**src/rtl/weight_stream_unpacker_if.sv**
```systemverilog
// Byte stream from the weight unpacker to the CNN weight/parameter consumer.
// The master offers a byte with valid. The slave takes it by raising ready.
interface weight_stream_unpacker_if;
  logic       byte_valid;
  logic [7:0] byte_data;
  logic       byte_ready;

  modport master (
    output byte_valid,
    output byte_data,
    input  byte_ready
  );

  modport slave (
    input  byte_valid,
    input  byte_data,
    output byte_ready
  );
endinterface

```
**src/rtl/weight_stream_unpacker.sv**
```systemverilog
// Weight stream unpacker.
// Pops 32-bit words from the SPRAM flash loader FIFO and sends them out one
// byte at a time, in flash byte order. Each pass is limited to TOTAL_WORDS
// words. A 16-bit byte checksum is accumulated over the pass. Dropping o_fill
// rewinds the loader, so the weights can be replayed for every inference.
module weight_stream_unpacker #(
  parameter int TOTAL_WORDS = 24576,
  parameter int CNT_W       = 15
) (
  input  logic                     clk,
  input  logic                     resetn,
  input  logic                     i_start,
  input  logic                     i_abort,
  input  logic                     i_load_done,
  output logic                     o_fill,
  input  logic                     i_fifo_empty,
  output logic                     o_fifo_rd,
  input  logic [31:0]              i_fifo_dout,
  weight_stream_unpacker_if.master byte_if,
  output logic                     o_busy,
  output logic                     o_done,
  output logic [15:0]              o_checksum
);

  localparam logic [CNT_W-1:0] LAST_CNT = CNT_W'(TOTAL_WORDS);

  typedef enum logic [1:0] {
    IDLE,
    FILL,
    RUN,
    DONE
  } state_t;

  state_t           state;
  logic [31:0]      word_reg;
  logic [1:0]       byte_idx;
  logic             word_full;
  logic [CNT_W-1:0] word_cnt;
  logic             rd_q;
  logic [7:0]       byte_sel;
  logic             kill;
  logic             hs;
  logic             last_hs;
  logic             pop;

  // An abort, or the loader losing its data mid-pass, discards the whole pass.
  assign kill    = i_abort || ((state == RUN) && !i_load_done);
  assign hs      = word_full && byte_if.byte_ready;
  assign last_hs = hs && (byte_idx == 2'd3);

  // Pop only after the previous pop has had one cycle to update the empty
  // flag. Pop only when the register is free or is sending its last byte, so
  // the next word follows that byte without a gap.
  assign pop = (state == RUN) && !kill && !i_fifo_empty && (!word_full || last_hs)
               && !rd_q && (word_cnt < LAST_CNT);

  assign o_fifo_rd          = pop;
  assign byte_if.byte_valid = word_full;
  assign byte_if.byte_data  = byte_sel;

  // Select the current byte, low byte first (flash byte order).
  always_comb begin
    byte_sel = word_reg[7:0];
    case (byte_idx)
      2'd0:    byte_sel = word_reg[7:0];
      2'd1:    byte_sel = word_reg[15:8];
      2'd2:    byte_sel = word_reg[23:16];
      default: byte_sel = word_reg[31:24];
    endcase
  end

  // Pass control FSM together with the word register, word counter and checksum.
  always_ff @(posedge clk) begin
    if (!resetn) begin
      state      <= IDLE;
      o_fill     <= 1'b0;
      o_busy     <= 1'b0;
      o_done     <= 1'b0;
      o_checksum <= 16'h0000;
      word_reg   <= 32'h0000_0000;
      byte_idx   <= 2'd0;
      word_full  <= 1'b0;
      word_cnt   <= '0;
      rd_q       <= 1'b0;
    end else if (kill) begin
      state      <= IDLE;
      o_fill     <= 1'b0;
      o_busy     <= 1'b0;
      o_done     <= 1'b0;
      o_checksum <= 16'h0000;
      word_reg   <= 32'h0000_0000;
      byte_idx   <= 2'd0;
      word_full  <= 1'b0;
      rd_q       <= 1'b0;
    end else begin
      rd_q <= pop;
      if (pop) begin
        word_reg  <= i_fifo_dout;
        byte_idx  <= 2'd0;
        word_full <= 1'b1;
        word_cnt  <= word_cnt + CNT_W'(1);
      end else if (hs) begin
        if (byte_idx == 2'd3) begin
          word_full <= 1'b0;
        end else begin
          byte_idx <= byte_idx + 2'd1;
        end
      end
      if (hs) begin
        o_checksum <= o_checksum + {8'h00, byte_sel};
      end
      case (state)
        IDLE, DONE: begin
          if (i_start) begin
            state      <= FILL;
            o_fill     <= 1'b1;
            o_busy     <= 1'b1;
            o_done     <= 1'b0;
            o_checksum <= 16'h0000;
            word_cnt   <= '0;
          end
        end
        FILL: begin
          if (i_load_done) begin
            state <= RUN;
          end
        end
        RUN: begin
          if (last_hs && (word_cnt == LAST_CNT)) begin
            state  <= DONE;
            o_fill <= 1'b0;
            o_busy <= 1'b0;
            o_done <= 1'b1;
          end
        end
        default: state <= IDLE;
      endcase
    end
  end

endmodule

```
**src/flat_wrapper.sv**
```systemverilog
// flat-port wrapper written by rule: the top's interface ports become plain ports
module weight_stream_unpacker_flat 
#(
  parameter int TOTAL_WORDS = 24576,
  parameter int CNT_W       = 15
)
  (clk, resetn, i_start, i_abort, i_load_done, o_fill, i_fifo_empty, o_fifo_rd, i_fifo_dout, o_busy, o_done, o_checksum, byte_if_byte_valid, byte_if_byte_data, byte_if_byte_ready);
  weight_stream_unpacker_if byte_if_i ();
  input  logic clk;
  input  logic resetn;
  input  logic i_start;
  input  logic i_abort;
  input  logic i_load_done;
  output logic o_fill;
  input  logic i_fifo_empty;
  output logic o_fifo_rd;
  input  logic [31:0] i_fifo_dout;
  output logic o_busy;
  output logic o_done;
  output logic [15:0] o_checksum;
  output wire logic [$bits(byte_if_i.byte_valid)-1:0] byte_if_byte_valid;
  output wire logic [$bits(byte_if_i.byte_data)-1:0] byte_if_byte_data;
  input wire logic [$bits(byte_if_i.byte_ready)-1:0] byte_if_byte_ready;
  assign byte_if_byte_valid = byte_if_i.byte_valid;
  assign byte_if_byte_data = byte_if_i.byte_data;
  assign byte_if_i.byte_ready = byte_if_byte_ready;
  weight_stream_unpacker #(.TOTAL_WORDS(TOTAL_WORDS), .CNT_W(CNT_W)) u_core (.clk(clk), .resetn(resetn), .i_start(i_start), .i_abort(i_abort), .i_load_done(i_load_done), .o_fill(o_fill), .i_fifo_empty(i_fifo_empty), .o_fifo_rd(o_fifo_rd), .i_fifo_dout(i_fifo_dout), .byte_if(byte_if_i), .o_busy(o_busy), .o_done(o_done), .o_checksum(o_checksum));
endmodule
```
**config.mk**
```make
export PLATFORM = ihp-sg13g2
export DESIGN_NAME = weight_stream_unpacker_flat
export DESIGN_NICKNAME = d
export VERILOG_FILES = /design/src/rtl/weight_stream_unpacker_if.sv /design/src/rtl/weight_stream_unpacker.sv /design/src/flat_wrapper.sv
export SDC_FILE = /design/constraint.sdc
export NUM_CORES = 1
export LEC_CHECK = 0
export BUFFER_PORTS_ARGS = -buffer_cell sg13g2_buf_2
export CAP_MARGIN = 40
export CELL_PAD_IN_SITES_DETAIL_PLACEMENT = 1
export CELL_PAD_IN_SITES_GLOBAL_PLACEMENT = 1
export CORE_MARGIN = 22
export CORE_UTILIZATION = 45
export DETAILED_ROUTE_END_ITERATION = 16
export HOLD_SLACK_MARGIN = 0.12
export MAX_ROUTING_LAYER = Metal4
export PLACE_DENSITY_LB_ADDON = 0.3
export SLEW_MARGIN = 20
export SYNTH_ARGS = -nofsm -noshare
export SYNTH_HDL_FRONTEND = slang
export SYNTH_SLANG_ARGS = --single-unit
```
**constraint.sdc**
```tcl
create_clock -name clk -period 2.1 [get_ports clk]
set_input_delay 0.21 -clock clk [delete_from_list [all_inputs] [get_ports clk]]
set_output_delay 0.21 -clock clk [all_outputs]
set_load 0.005 [all_outputs]
```
======== Word-level counts from Yosys, hierarchy flattened ========
Index checks and enable logic that the tools add are counted.
Widths: inputs -> output; s select.
storage, ports and cells
  input port bits ......................... 39
  output and inout bits ................... 29
  register bits after elaboration ......... 71
  logic and storage cells ................. 73
operators by class
  order comparisons ....................... 1
  add/subtract/negate cells ............... 3
  bitwise logic cells ..................... 2
  reduce and logical (&&, ||, !) cells .... 28
  equal/unequal tests ..................... 10
  multiplexer cells ....................... 20
operators by type and width
  operator               number
  $mux 16                3
  $mux 15                3
  $pmux 8 s3             1
  $add 16x8->16          1
  $add 15x1->15 const B  1
  $eq 15x15->1 const B   1
  $lt 15x15->1 const B   1
  $logic_and 1x1->1      9
  $eq 2x2->1 const B     4
  $mux 1                 7
  $mux 2                 3
  $ne 2x2->1 const B     3
  $pmux 2 s3             1
  $reduce_and 3->1       2
  $reduce_bool 2->1      3
  $logic_not 1->1        5
  $eq 2x1->1 const B     2
  $logic_not 2->1        2
  $pmux 1 s2             2
  $reduce_and 2->1       2
  $reduce_or 2->1        2
  $reduce_or 3->1        1
  $add 2x1->2 const B    1
  $logic_or 1x1->1       2
  $not 1->1              2

======== Longest topological paths before layout ========
Gate-level depths: netlist (run 1).
  depth in word-level cells ............... 12
  mapped depth ............................ 11

======== Least setup slack after synthesis (run 1) ========
Ideal clock, no wire load.
  path kind ............................... reg-to-reg
  from .................................... register u_core.byte_idx[0]
  to ...................................... register u_core.word_cnt[13]
  path slack .............................. 0.378 ns
  data required time ...................... 1.976 ns
  path buffers ............................ 2
  data arrival time ....................... 1.598 ns
  setup time .............................. 0.124 ns
  stages on the path, launching flop included .. 12
  clock period less this slack ............ 1.722 ns
  cells stage by stage .................... dfrbpq_1 > buf_16 > buf_16 > nand3_1 > and2_1 > nor4_2 > and4_1 > nand4_1 > nor2_1 > and2_1 > xnor2_1 > nor2_1
on the way
  word-level cells in the longest chain between the ends .. 9
RTL lines
  what                              line                           text
  from (decl)                       weight_stream_unpacker.sv:36   logic [1:0] byte_idx;
  from (signal assigned)            weight_stream_unpacker.sv:106  byte_idx <= byte_idx + 2'd1;
  $eq 2x2->1 *                      weight_stream_unpacker.sv:49   assign last_hs = hs && (byte_idx == 2'd3);
  $logic_and 1x1->1 *               weight_stream_unpacker.sv:49
  $logic_or 1x1->1 *                weight_stream_unpacker.sv:54   assign pop = (state == RUN) && !kill && !i_fifo_empty && (!word_full || last_hs)
  $logic_and 1x1->1 *               weight_stream_unpacker.sv:54
  $logic_and 1x1->1 * (2 in a row)  weight_stream_unpacker.sv:55   && !rd_q && (word_cnt < LAST_CNT);
  net o_fifo_rd                     flat_wrapper.sv:16             output logic o_fifo_rd;
  $mux 15 *                         weight_stream_unpacker.sv:97   if (pop) begin
  $mux 15                           weight_stream_unpacker.sv:114  if (i_start) begin
  $mux 15 *                         weight_stream_unpacker.sv:112  case (state)
  to (signal assigned)              weight_stream_unpacker.sv:101  word_cnt <= word_cnt + CNT_W'(1);
  to (decl)                         weight_stream_unpacker.sv:38   logic [CNT_W-1:0] word_cnt;
The timed path passes the listed nets; every way through them passes the cells marked *.
A chain may end at the register's enable or synchronous reset.

======== Worst setup path in the final report (run 1) ========
  from .................................... register u_core.byte_idx[1]
  to ...................................... register u_core.o_checksum[13]
on the way
  word-level cells in the longest chain between the ends .. 6
RTL lines
  what                                      line                           text
  $eq 2x2->1, or another cell as far along  weight_stream_unpacker.sv:64   case (byte_idx)
  $pmux 8 s3 *                              weight_stream_unpacker.sv:64
  $add 16x8->16 *                           weight_stream_unpacker.sv:110  o_checksum <= o_checksum + {8'h00, byte_sel};
  $mux 16 *                                 weight_stream_unpacker.sv:109  if (hs) begin
  $mux 16                                   weight_stream_unpacker.sv:114
  $mux 16 *                                 weight_stream_unpacker.sv:112
  to (signal assigned)                      weight_stream_unpacker.sv:110
  to (decl)                                 weight_stream_unpacker.sv:22   output logic [15:0] o_checksum
Mark *: on every way between the ends. The rest lies on a longest branch, timed or not.

==> results.toml, run 1 <==
[status]
status = "complete, but fails checks"
violations = "fanout limit"

[route]
wl_metal3_um = 5960
via_per_inst = 5.80
drcViolationCount = 0
wirelength_um = 16800
wl_metal2_um = 10300
wl_per_cell_um = 28.6
dr.first_iter.drc_count = 214
ant_nets = 0
metal4_length_um = 571
drtPass1Iterations = 4
vias = 3396

[power]
p_int_mw = 2.48
swShare_pct = 15.9
p_sw_mw = 0.470
p_leak_nw = 323
pwr-share-comb_pct = 4.0
seq_power_share_pct = 62.2
power_density_nw_per_um2 = 339
clkPwrFrac_pct = 33.8
ir_drop_v = 0.00472

[synthesis]
synth-compound-area-share_pct = 10.8
synth_area_leaders = "dfrbpq_1 53%, nor2_1 6.0%, a22oi_1 5.6%, xnor2_1 5.5%, mux4_1 4.0%"
synth_cells = 385
synth_area_per_cell_um2 = 17.2
synth_top_area_share_pct = 52.5
yosysTopAreaCell = "dfrbpq_1"
ys_warn_count = 1
synth_ff_type = "dfrbpq_1"
ys_ff_latch = 71
syn_area_um2 = 6630
muxShareOfSynthArea_pct = 4.85
synth-xor-area-share_pct = 6.79
synth-simple-area-share_pct = 18.4
ys_seq_area_share_pct = 52.5
synthDistinctLibCells = 31
synth_comb_area_leader = "simple AND/OR/NAND/NOR gates"

[place]
place.gp.congestion = 0.627
portBuffers = 67
dp.cells = 526
dp_slack_ns = 0.107
dp_hpwl_um = 10600

[sta]
setup_tns_ns = 0
setup_viol = 0
fmax_mhz = 519
finalHoldViolCount = 0
fanout_violations = 1
skew_ns = 0.00926
worst_slack_ns = 0.173
grt_setup_unrepaired = "false"
drv_slew = 0
slew_headroom_pct = 82.6
worstMarginPinSlew_ns = 0.435
finalCriticalPeriod_ns = 1.93
finalCritPeriodShare_pct = 91.8

[cts]
htree_levels = 4
clock_sinks = 71
clock_tree.buffer_depth = 2
cts.clk_slew.worst_paths_ns = 0.03
insertion_delay_ns = 0.34
numCtsBuffers = 17
root_buffer = "buf_4"
cts_tree = "built"

[grt]
grt_pass1_wl_um = 25600
grt_usage_pct = 12.0
grt_pass1_vias = 3492
antenna_found_initial = 0
grt-ovfl-total = 0
grt_max_degree = 17

[worst_setup_path]
cp_cell_sequence = "buf_2 > mux2_1 > a22oi_1 > a21oi_1 > o21ai_1 > nand4_1 > o21ai_1 > a21oi_1 > a21oi_1 > nand2b_1"
slowest_stage = "dfrbpq_1"
reg2reg_to = "u_core.o_checksum[13]"
end_kind = "flop"
path_max_fanout = 8
r2r_slack_ns = 0.17
critPathLaunchType = "flop"
crit_type = "flop to flop"
reg2reg_depth = 10
r2r-start = "u_core.byte_idx[1]"
cp_top_family = "compound AO/OA/AOI/OAI gates"
cp.required_ns = 2.31
critPathArrivalTime_ns = 2.14
path_buf_inv = 1
slowest_delay_ns = 0.26
cpMostUsedCell = "a21oi_1"

[floorplan]
die_h_um = 165
core_area_um2 = 14200
tapCellCount = 0
rows = 31
die_w_um = 165
die_area_um2 = 27300
ios = 68
start_util_pct = 46.7

[cells_and_area]
largest_reg_flops = 32
layout-drive-gt1-share_pct = 15.2
syn_to_final_growth_pct = 31.1
layout.nets = 618
stdcell_count = 586
antenna_cells = 0

[hold_path]
hp-start = "resetn"
hold_path_class = "primary input to flop"
hold-path-endpoint = "u_core.o_checksum[0]"
whs_path_depth = 3

[job]
cap_violations = 0
tightest hold or removal path: cells and delay by family:
| kind | cells | cell delay [ns] |
|---|---|---|
| AND/OR/NAND/NOR | 2 | 0.15 |
| buffers and inverters | 1 | 0.08 |
cell usage in the layout (no fill, tap or decap), types with 3 or more instances in the layout:
cell	n
mux4_1	7
tiehi	71
nor3_1	11
xor2_1	6
a22oi_1	34
xnor2_1	25
dlygate4sd3_1	34
dfrbpq_1	70
inv_1	54
and2_1	14
nand4_1	4
buf_1	18
buf_2	68
a21oi_1	19
mux2_1	3
nor4_1	6
o21ai_1	13
nor2b_1	4
nand2b_1	6
nand2_1	20
nor2_1	55
nand3_1	13
buf_8	16
synth_stat cells, types with 3 or more instances:
cell type / number
a22oi_1: 34
xor2_1: 6
inv_1: 45
and2_1: 14
nand3_1: 13
nand4_1: 4
nand2b_1: 6
xnor2_1: 25
nor4_1: 6
nand2_1: 20
nor3_1: 11
buf_1: 12
dfrbpq_1: 71
nor2_1: 55
o21ai_1: 13
mux2_1: 3
mux4_1: 7
nor2b_1: 4
a21oi_1: 19
power by group through the flow:
stage | Clock [mW] | Sequential (mW) | Combinational (mW)
6_report | 0.996 | 1.83 | 0.119
5_1_grt | 1.06 | 1.83 | 0.128
4_1_cts | 0.993 | 1.83 | 0.109
3_5_place_dp | 0 | 1.85 | 0.0698
3_3_place_gp | 0 | 1.85 | 0.0694
2_1_floorplan | 0 | 1.85 | 0.0332
logic make-up (layout without fill, tap and decap cells):
logic type	Yosys count	in the layout
multiplexers	10	10
AO/OA/AOI/OAI	70	70
buffers and inverters	60	191
flip-flops	71	71
other	1	71
XOR/XNOR	31	31
AND/OR/NAND/NOR	142	142
final cells by class:
type | instances | area (µm²)
Clock buffer | 17 | 392
Clock inverter | 9 | 49.0
Fill cell | 966 | 5490
Inverter | 45 | 245
Multi-Input combinational cell | 253 | 2700
Sequential cell | 71 | 3480
Tie cell | 71 | 515
Timing Repair Buffer | 120 | 1300
stage by stage:
stage	hold WS, ns	area (µm²)	power [mW]	util [%]
after global placement	0.274	7690	1.92	54.2
after CTS	0.133	8690	2.94	61.3
after floorplan	0.260	7130	1.89	-
after detailed placement	0.285	7690	1.92	54.2
final	0.141	8690	2.95	61.3
after global routing	0.142	8690	3.02	61.3
timing repair:
item | in CTS | in global routing
endpoints found under the hold margin | 35 | 0
gates resized for setup | 0 | 1
endpoints found under the setup margin | 0 | 11
hold buffers | 34 | 0
setup buffers | 0 | 0
routing by layer:
layer / GRT usage [%] / vias to the layer above / part of all wire, %
Metal4: 0.645 / 0 / 3.4
Metal3: 10.5 / 101 / 36
Metal1: - / 1692 / -
Metal2: 25.1 / 1603 / 61
Metal5: - / - / 0
worst max path at each step:
stage,startpoint,end,cells after the start
floorplan,u_core.byte_idx[0],u_core.word_cnt[13],11
global placement,u_core.byte_idx[0],u_core.o_checksum[10],9
detailed placement,u_core.byte_idx[0],u_core.o_checksum[13],9
CTS,u_core.byte_idx[0],u_core.o_checksum[13],9
global route,u_core.byte_idx[1],u_core.o_checksum[9],10
finish,u_core.byte_idx[1],u_core.o_checksum[13],10
Note: power is estimated with default switching activity, not from simulation.
==> run 2: changes to the inputs <==
- BUFFER_PORTS_ARGS: -buffer_cell sg13g2_buf_2 -> -buffer_cell sg13g2_buf_4
==> results.toml, run 2 (synthesized netlist as in run 1, its figures left out) <==
[worst_setup_path]
reg2reg_to = "u_core.word_cnt[11]"
path_max_fanout = 6
cp_cell_sequence = "nand2b_2 > or4_1 > nor4_2 > and4_1 > nand4_1 > nor2_2 > nand3_1 > xor2_1 > nor2_1"
reg2reg_depth = 9
critPathLaunchType = "flop"
r2r_slack_ns = 0.12
cp.required_ns = 2.29
slowest_stage = "or4_1"
critPathArrivalTime_ns = 2.17
r2r-start = "u_core.state[1]"
crit_type = "flop to flop"
cp_top_family = "simple AND/OR/NAND/NOR gates"
end_kind = "flop"
crit_start = "u_core.state[1]"
slowest_delay_ns = 0.27
path_buf_inv = 0

[floorplan]
core_area_um2 = 14200
start_util_pct = 46.7
die_w_um = 165
tapCellCount = 0
die_area_um2 = 27300
rows = 31
ios = 68
die_h_um = 165

[job]
cap_violations = 0

[grt]
grt_pass1_wl_um = 27000
grt_usage_pct = 12.8
antenna_found_initial = 0
grt-ovfl-total = 0
grt_pass1_vias = 3624
grt_max_degree = 17

[cells_and_area]
stdcell_count = 590
mostFrequentLayoutCell = "tiehi"
layout.nets = 622
fillCellCount = 924
largest_reg_flops = 32
antenna_cells = 0
syn_to_final_growth_pct = 37.5
layout-drive-gt1-share_pct = 15.6
layout_common_cells = "71 x tiehi, 70 x dfrbpq_1, 68 x buf_4"

[sta]
holdWs_ns = 0.172
fanout_violations = 1
finalCriticalPeriod_ns = 1.98
setup_tns_ns = 0
setup_viol = 0
grt_setup_unrepaired = "false"
drv_slew = 0
skew_ns = 0.00724
slew_headroom_pct = 82.2
finalCritPeriodShare_pct = 94.4
fmax_mhz = 504
worst_slack_ns = 0.118
worstMarginPinSlew_ns = 0.446
finalHoldViolCount = 0

[cts]
insertion_delay_ns = 0.33
clock_tree.buffer_depth = 2
clock_sinks = 71
numCtsBuffers = 17
cts_setup_buffers = 0
cts_tree = "built"
root_buffer = "buf_4"
htree_levels = 4
cts.clk_slew.worst_paths_ns = 0.03

[route]
vias = 3461
wirelength_um = 18000
drtPass1Iterations = 4
ant_nets = 0
dr.first_iter.drc_count = 303
wl_per_cell_um = 30.4
drcViolationCount = 0
via_per_inst = 5.87

[power]
ir_drop_v = 0.00665
power_density_nw_per_um2 = 325
clkPwrFrac_pct = 33.2
p_int_mw = 2.50
swShare_pct = 15.7
pwr-share-comb_pct = 4.8
p_sw_mw = 0.464
p_leak_nw = 310
seq_power_share_pct = 62.0
power.total_mw = 2.96

[hold_path]
hp-start = "i_abort"
hold_path_class = "primary input to flop"
whs_path_depth = 4
hold-path-endpoint = "u_core.o_checksum[8]"

[place]
place.gp.congestion = 0.625
dp_slack_ns = 0.162
dp_hpwl_um = 11300
portBuffers = 67
dp.cells = 529

[status]
status = "complete, but fails checks"
violations = "fanout limit"
[run 2: power by group through the flow]
stage	Clock [mW]	Sequential [mW]	Combinational, mW
detailed placement	0	1.85	0.0878
global placement	0	1.85	0.0858
floorplan	0	1.85	0.0332
finish	0.984	1.83	0.142
global route	1.06	1.83	0.151
CTS	0.987	1.83	0.130
[run 2: routing by layer]
metal,wire length [µm],global-route usage (%)
Metal5,0,-
Metal4,1310,1.73
Metal3,6280,11.5
Metal2,10400,25.5
[run 2: worst min-delay path: stages]
cell and delay, ns:
buf_4 0.08, nor2_1 0.05, nand3_1 0.08, nor2_1 0.05
[run 2: how the worst max path moves through the flow]
stage / end / slack [ns] / cells past startpoint
after floorplan: u_core.word_cnt[13] / 0.38 / 11
after global placement: u_core.o_checksum[10] / 0.22 / 9
after detailed placement: u_core.o_checksum[5] / 0.16 / 10
after CTS: u_core.o_checksum[12] / 0.15 / 8
after global routing: u_core.word_cnt[11] / 0.03 / 9
final: u_core.word_cnt[11] / 0.12 / 9
[run 2: repair_timing]
item	4_1_cts	5_1_grt
endpoints found under the hold margin	37	0
hold buffers	35	0
setup endpoints to repair	0	11
resized for setup	0	4
[run 2: layout make-up]
class,count,area (µm²),area share [%]
flip-flops and latches,71,3480,38.2
inverters,45,245,2.69
clock inverters,9,49.0,0.538
clock buffers,17,392,4.30
multi-input cells,253,2710,29.7
tie cells,71,515,5.65
repair buffers,124,1720,18.9
[run 2: metrics by stage]
step	util (%)	area, µm²
floorplan	-	7130
global placement	57.1	8090
detailed placement	57.1	8090
CTS	64.2	9100
global route	64.3	9110
finish	64.3	9110
==> run 3: changes to the inputs <==
- CORE_ASPECT_RATIO: default -> 0.7
==> results.toml, run 3 (synthesized netlist as in run 1, its figures left out) <==
[status]
status = "complete, but fails checks"
violations = "fanout limit"

[floorplan]
die_area_um2 = 27500
rows = 26
die_h_um = 146
ios = 68
tapCellCount = 0
die_w_um = 189
core_area_um2 = 14200
start_util_pct = 46.7

[route]
wl_per_cell_um = 30.0
drcViolationCount = 0
via_per_inst = 5.70
dr.first_iter.drc_count = 201
vias = 3316
ant_nets = 0
wirelength_um = 17400
drtPass1Iterations = 4

[job]
cap_violations = 0

[cts]
numCtsBuffers = 17
cts.clk_slew.worst_paths_ns = 0.03
clock_sinks = 71
cts_tree = "built"
root_buffer = "buf_8"
clock_tree.buffer_depth = 2
insertion_delay_ns = 0.29
htree_levels = 4

[power]
seq_power_share_pct = 50.8
ir_drop_v = 0.00430
p_int_mw = 3.06
clkPwrFrac_pct = 45.7
p_leak_nw = 312
power_density_nw_per_um2 = 388
swShare_pct = 15.5
pwr-share-comb_pct = 3.6
p_sw_mw = 0.561

[worst_setup_path]
critPathArrivalTime_ns = 2.09
cp.required_ns = 2.27
critPathLaunchType = "flop"
crit_type = "flop to flop"
path_max_fanout = 7
r2r_slack_ns = 0.18
end_kind = "flop"

[place]
place.gp.congestion = 0.646
dp_hpwl_um = 11300
dp.cells = 528
dp_slack_ns = 0.180
portBuffers = 67
detailed_place.area_um2 = 8070

[cells_and_area]
largest_reg_flops = 32
syn_to_final_growth_pct = 40.8
mostFrequentLayoutCell = "tiehi"
stdcell_count = 582
fillCellCount = 887
finalInstanceArea_um2 = 9330
multi_input_area_um2 = 2710
layout.nets = 614
layout_common_cells = "71 x tiehi, 70 x dfrbpq_1, 67 x buf_4"
regArea_um2 = 3480
layout-drive-gt1-share_pct = 15.5
antenna_cells = 0

[sta]
skew_ns = 0.00398
drv_slew = 0
setup_tns_ns = 0
grt_setup_unrepaired = "true"
fanout_violations = 1
finalCriticalPeriod_ns = 1.92
setup_viol = 0
worstMarginPinSlew_ns = 0.455
slew_headroom_pct = 81.9
finalCritPeriodShare_pct = 91.5
finalHoldViolCount = 0
fmax_mhz = 520
worst_slack_ns = 0.179

[grt]
grt_pass1_vias = 3704
grt_max_degree = 17
grt-ovfl-total = 0
grt_pass1_wl_um = 27000
antenna_found_initial = 0
grt_usage_pct = 12.2

[hold_path]
hold_path_class = "primary input to flop"
## run 3: cell types whose count changed in the layout (fill, tap and decap cells not counted)
cell,delta
buf_16,+16
buf_8,-16
dlygate4sd3_1,-7
buf_1,+1
buf_2,-1
buf_4,-1
## run 3: repair_timing
item,4_1_cts,5_1_grt
setup endpoints to repair,0,9
resized for setup,0,2
hold endpoints to repair,29,0
hold buffers,28,0
setup buffers,0,0
## run 3: path summary, 6_finish.rpt
check | startpoint | to | cells after the start
setup / recovery | u_core.byte_idx[1] | u_core.o_checksum[8] | 10
hold / removal | i_fifo_dout[13] | u_core.word_reg[13] | 3
setup reg to reg | u_core.byte_idx[1] | u_core.o_checksum[8] | 10
hold reg to reg | u_core.word_cnt[14] | u_core.word_cnt[14] | 2
## run 3: per-layer routing
metal | wire length (µm) | global-route usage (%) | vias up
Metal2 | 9070 | 21.7 | 1558
Metal3 | 7730 | 13.8 | 70
Metal4 | 633 | 0.472 | 0
Metal1 | - | - | 1688
Metal5 | 0 | - | -
## run 3: layout make-up
class / count / area share [%]
clock buffers: 17 / 8.03
inverters: 45 / 2.62
tie cells: 71 / 5.52
clock inverters: 9 / 0.525
flip-flops and latches: 71 / 37.3
repair buffers: 116 / 17.0
multi-input cells: 253 / 29.0
## run 3: worst max-delay path: stages, from the launching register on
cell,delay [ns]
dfrbpq_1,0.30
buf_1,0.19
mux2_1,0.20
a22oi_1,0.19
a21oi_1,0.11
o21ai_1,0.12
nand4_1,0.15
o21ai_1,0.15
nand2_1,0.20
xnor2_1,0.13
nor2_1,0.06
## run 3: through the flow
stage	hold slack [ns]	util (%)	total power, mW
2_1_floorplan	0.260	-	1.89
3_3_place_gp	0.284	56.8	1.94
3_5_place_dp	0.288	56.8	1.94
5_1_grt	0.123	65.7	3.69
6_report	0.123	65.7	3.62
4_1_cts	0.121	65.7	3.61
## run 3: power groups by stage
stage / clock network, mW / registers, mW / logic, mW
3_3_place_gp: 0 / 1.85 / 0.0863
2_1_floorplan: 0 / 1.85 / 0.0332
3_5_place_dp: 0 / 1.85 / 0.0875
6_report: 1.65 / 1.84 / 0.129
4_1_cts: 1.66 / 1.84 / 0.121
5_1_grt: 1.71 / 1.84 / 0.139
